File: src/rtl/clb_config_frame_loader.sv
// Serial config frame loader for one CLB: shifts the bitstream while holding the daisy-chain token, then commits to a shadow register.
// Optional FRAME_PARITY_EN appends an even-parity bit per frame and blocks the commit of a frame that fails it.
module clb_config_frame_loader #(
    parameter int NUM_LUT_IN = 4,
    parameter int SEL_W      = 6,
    parameter int CYGEN_W    = 3
) (
    input  logic                        clk,
    input  logic                        reset,
    input  logic                        bit_in,
    input  logic                        prgm_b,
    input  logic                        CLB_prgm_b,
    input  logic                        CLB_prgm_b_in,
    output logic                        CLB_prgm_b_out,
    output logic                        config_data_out,
    output logic [NUM_LUT_IN*SEL_W-1:0] interconnect_config,
    output logic [SEL_W-1:0]            Bypass_inp_conf,
    output logic [SEL_W-1:0]            data_line_conf,
    output logic [CYGEN_W-1:0]          CY_GEN_MUX,
    output logic                        CYO_SEL_MUX,
    output logic                        SUM_LUT_SEL_MUX,
    output logic                        DFF_INP_SEL_MUX,
    output logic                        config_valid,
    output logic                        frame_err,
    output logic [1:0]                  state_dbg
);
    localparam int FRAME_LEN = NUM_LUT_IN*SEL_W + 2*SEL_W + CYGEN_W + 3;
`ifdef FRAME_PARITY_EN
    localparam int FW = FRAME_LEN + 1;
`else
    localparam int FW = FRAME_LEN;
`endif
    localparam int CNT_W = $clog2(FRAME_LEN + 2);
    localparam logic [CNT_W-1:0] LAST_CNT = CNT_W'(FW - 1);

    typedef enum logic [1:0] {
        IDLE   = 2'd0,
        SHIFT  = 2'd1,
        DONE   = 2'd2,
        COMMIT = 2'd3
    } state_t;

    state_t               state;
    logic [CNT_W-1:0]     count;
    logic [FW-1:0]        frame;
    logic [FRAME_LEN-1:0] shadow;
    logic                 shift_en;
    logic [FW-1:0]        frame_next;

    // Handshake: a bit is consumed on every clock edge where the array enable and
    // the upstream token are both high; dropping either pauses without losing data.
    assign shift_en   = CLB_prgm_b & CLB_prgm_b_in;
    assign frame_next = {frame[FW-2:0], bit_in};
    assign state_dbg  = state;

`ifdef FRAME_PARITY_EN
    logic parity_err;
    assign frame_err = parity_err;
`else
    assign frame_err = 1'b0;
`endif

    always_ff @(posedge clk) begin
        if (reset) begin
            state           <= IDLE;
            count           <= '0;
            frame           <= '0;
            shadow          <= '0;
            config_valid    <= 1'b0;
            CLB_prgm_b_out  <= 1'b0;
            config_data_out <= 1'b0;
`ifdef FRAME_PARITY_EN
            parity_err      <= 1'b0;
`endif
        end else begin
            config_data_out <= frame[FW-1];
            case (state)
                IDLE: begin
                    if (!prgm_b && shift_en) begin
                        frame <= frame_next;
                        count <= CNT_W'(1);
                        state <= SHIFT;
`ifdef FRAME_PARITY_EN
                        parity_err <= 1'b0;
`endif
                    end
                end
                SHIFT: begin
                    if (prgm_b) begin
                        // Stream ended before a full frame arrived: drop the partial load.
                        state <= IDLE;
                        count <= '0;
                    end else if (shift_en) begin
                        frame <= frame_next;
                        count <= count + 1'b1;
                        if (count == LAST_CNT) begin
                            state <= DONE;
`ifdef FRAME_PARITY_EN
                            parity_err <= ^frame_next;
`endif
                        end
                    end
                end
                DONE: begin
                    CLB_prgm_b_out <= 1'b1;
                    if (prgm_b && !CLB_prgm_b) begin
                        state <= COMMIT;
                    end
                end
                COMMIT: begin
`ifdef FRAME_PARITY_EN
                    if (!parity_err) begin
                        shadow       <= frame[FW-1:1];
                        config_valid <= 1'b1;
                    end
`else
                    shadow       <= frame;
                    config_valid <= 1'b1;
`endif
                    CLB_prgm_b_out <= 1'b0;
                    count          <= '0;
                    state          <= IDLE;
                end
                default: state <= IDLE;
            endcase
        end
    end

    // First bit received lands in the MSB; the last bit ends up in interconnect_config[0].
    assign DFF_INP_SEL_MUX     = shadow[FRAME_LEN-1];
    assign SUM_LUT_SEL_MUX     = shadow[FRAME_LEN-2];
    assign CYO_SEL_MUX         = shadow[FRAME_LEN-3];
    assign CY_GEN_MUX          = shadow[FRAME_LEN-4 -: CYGEN_W];
    assign Bypass_inp_conf     = shadow[FRAME_LEN-4-CYGEN_W -: SEL_W];
    assign data_line_conf      = shadow[FRAME_LEN-4-CYGEN_W-SEL_W -: SEL_W];
    assign interconnect_config = shadow[NUM_LUT_IN*SEL_W-1:0];

endmodule

File: config.mk
export PLATFORM = ihp-sg13g2
export DESIGN_NAME = clb_config_frame_loader
export DESIGN_NICKNAME = d
export VERILOG_FILES = /design/src/rtl/clb_config_frame_loader.sv
export SDC_FILE = /design/constraint.sdc
export NUM_CORES = 1
export LEC_CHECK = 0
export ABC_AREA = 1
export BUFFER_PORTS_ARGS = -buffer_cell sg13g2_buf_2
export CORE_AREA = 24 24 138 141
export DETAILED_ROUTE_END_ITERATION = 8
export DIE_AREA = 0 0 162 165
export HOLD_SLACK_MARGIN = 0.06
export PLACE_DENSITY_LB_ADDON = 0.2
export SETUP_SLACK_MARGIN = 0.05
export SLEW_MARGIN = 20
export SYNTH_ARGS = -nofsm -noshare
export SYNTH_HDL_FRONTEND = slang
export SYNTH_SLANG_ARGS = --single-unit
File: constraint.sdc
create_clock -name clk -period 0.9 [get_ports clk]
set_input_delay 0.18 -clock clk [delete_from_list [all_inputs] [get_ports clk]]
set_output_delay 0.18 -clock clk [all_outputs]
set_load 0.005 [all_outputs]
==> out/metrics.cfg <==
[global_routing]
grt_pass1_wl_um=20700
grt-ovfl-total=0
grt_max_degree=17
grtUsageTotal_pct=6.79
grt_pass1_vias=3367
grt_antenna_before_repair=0

[setup_path]
path_cells=nor2_2 > nand2_2 > buf_8 > buf_16 > buf_16 > o21ai_1 > a21oi_1
startpoint=state_dbg[1]
crit_top_cell=buf_16
rr_worst_depth=7
cp_max_fo=8
max_stage_delay_ns=0.20
crit_buf_inv=3
crit_path_start_kind=flip-flop
arrival_ns=1.15
worstReg2RegStart=state_dbg[1]
end_kind=flip-flop
path_delay_family=buffers and inverters
r2r_setup_slack_ns=-0.03
reg2reg_to=frame[14]
worst_ep_required_time_ns=1.12
cp_slowest_cell=dfrbpq_2
critPathKind=reg -> reg

[synthesis]
synth_top_cell_area_share_pct=64.1
ys_ff_latch=95
synth_area_leaders=dfrbpq_1 (64%), a21oi_1 (11%), o21ai_1 (11%), inv_1 (4.0%), nand2_1 (2.4%)
yosys_warnings=1
syn_inst=413
synth_cell_types=20
ys.flop_type=dfrbpq_1
netlist_top_cells_count=dfrbpq_1 (95), a21oi_1 (90), o21ai_1 (85)
synth.most_common_cell=dfrbpq_1
syn-cell-area_mm2=0.00726
synth.avg_cell_area_um2=17.6
synth_seq_area_share_pct=64.1
synth_area_leader_cell=dfrbpq_1

[worst_hold_path]
hold_end=state_dbg[0]
min-delay-path-class=in -> reg
min_path_cells=4
min-delay-start=reset

[die]
io_pins=54
dieArea_mm2=0.0267
initial_core_util_pct=56.3
core_area_mm2=0.0129
die_h_um=165
die_x_um=162
tap_cells=0
fp-row-count=30

[sta]
slew_viol_final=0
fmax_mhz=1070
hold_viol_final=0
finalSetupViolCount=13
drv_fanout=1
slew_headroom_pct=92.3
fin_ws_ns=-0.0338
rsz0062_at_grt=true
tightestPinTransition_ns=0.192
fin_crit_sh_pct=104
fin_skew_ns=0.00302
min_period_ns=0.934

[pwr]
peakVddDrop_mv=9.68
p_per_area_mw_per_mm2=881
p_leak_nw=261

[final_layout]
finalNetCount=636
antenna_cells=0
area_growth_syn_to_layout_pct=34.7
final_cells=629
fin_util_pct=75.8
drive_gt1_share_pct=20.8

[detailed_routing]
metal4_length_um=305
wl_per_cell_um=20.6
firstDrtPassIters=4
postRouteAntennaNets=0
wl_metal2_um=7540
wl_metal3_um=5100
vias_per_cell=5.27
top_layer=Metal4
num_vias=3316
drtIter0Drc=147
wl_um=12900
drc=0

[clock_tree]
clkSinkCount=95
max-clock-path-buffers=2
h-tree-depth=4
cts_tree=built
insertion_delay_ns=0.34
clkTransAtPathRegs_ns=0.04
cts_buffers=17
cts-root-buf=buf_4

[placement]
dpl.cell_count=598
globalplace.congestion=0.509
numPortBuffers=52
hpwlAfterDp_um=9640

[status]
violations=fanout limit, setup timing
outcome=finished, violations left

[job]
maxCapViolCount=0

where the power goes:
| group | internal (W) | switching (W) |
|---|---|---|
| registers | 0.00583 | 0.0000365 |
| clock network | 0.00134 | 0.00101 |
| logic | 0.000165 | 0.000232 |
tightest hold or removal path, cell delays in order:
cell	delay (ns)
buf_2	0.06
inv_2	0.07
o21ai_1	0.05
nor2_1	0.04
what timing repair did:
action / CTS / global route
hold endpoints to repair: 1 / 0
setup endpoints to repair: 58 / 89
hold buffers: 1 / 0
pin swaps: 7 / 10
resized for setup: 26 / 19
setup buffers: 4 / 9
cells in the final DEF, fill, tap and decap left out, drive strengths merged:
| cell | instances |
|---|---|
| nand2 | 26 |
| tiehi | 95 |
| nor2b | 2 |
| nor2 | 15 |
| dlygate4sd3 | 1 |
| tielo | 1 |
| xor2 | 1 |
| nor3 | 5 |
| a21oi | 90 |
| a22oi | 1 |
| dfrbpq | 95 |
| inv | 57 |
| buf | 148 |
| nand2b | 2 |
| o21ai | 85 |
| nand3 | 5 |
cell families after synthesis:
group	share of synthesized area [%]
xor gates and xnor gates	0.200
and+or+nand+nor	6.00
AOI/OAI and AO/OA	22.0
other	0.200
DFF	64.1
buffers and inverters	7.52
worst max-delay path by stage:
stage,endpoint,slack (ns),cells after the start
6_report,frame[14],-0.03,7
5_1_grt,frame[14],-0.08,7
4_1_cts,frame[17],-0.02,7
3_5_place_dp,frame[17],-0.16,9
3_3_place_gp,frame[12],-0.03,8
2_1_floorplan,shadow[10],0.04,5
registers in the layout, summed over array words and instances (netlist names):
signal and count:
config_valid 1, config_data_out 1, shadow 42, count 6, state_dbg 2, frame 42
CLB_prgm_b_out 1
per-layer routing:
layer / up-vias / track usage [%]
Metal3: 75 / 9.50
Metal2: 1448 / 18.9
Metal4: 0 / 0
Metal5: - / 0
Metal1: 1793 / -
stage by stage:
step | hold WS (ns) | cell area, µm² | power, W | worst slack [ns] | TNS (ns)
2_1_floorplan | 0.258 | 7950 | 0.00612 | 0.0381 | 0
3_3_place_gp | 0.280 | 8970 | 0.00623 | -0.0311 | -0.238
3_5_place_dp | 0.295 | 8970 | 0.00624 | -0.159 | -1.30
4_1_cts | 0.0829 | 9630 | 0.00863 | -0.0153 | -0.0425
5_1_grt | 0.0830 | 9780 | 0.00888 | -0.0784 | -1.85
6_report | 0.0970 | 9780 | 0.00862 | -0.0338 | -0.177
cell type report:
cell class,instances,area (µm²)
sequential,95,4660
fill,563,3120
multi-input combinational,232,2090
timing repair buffer,132,1630
tie,96,697
clock buffer,17,392
inverter,56,308
clock inverter,1,5.44
Note: power is estimated with default switching activity, not from simulation.
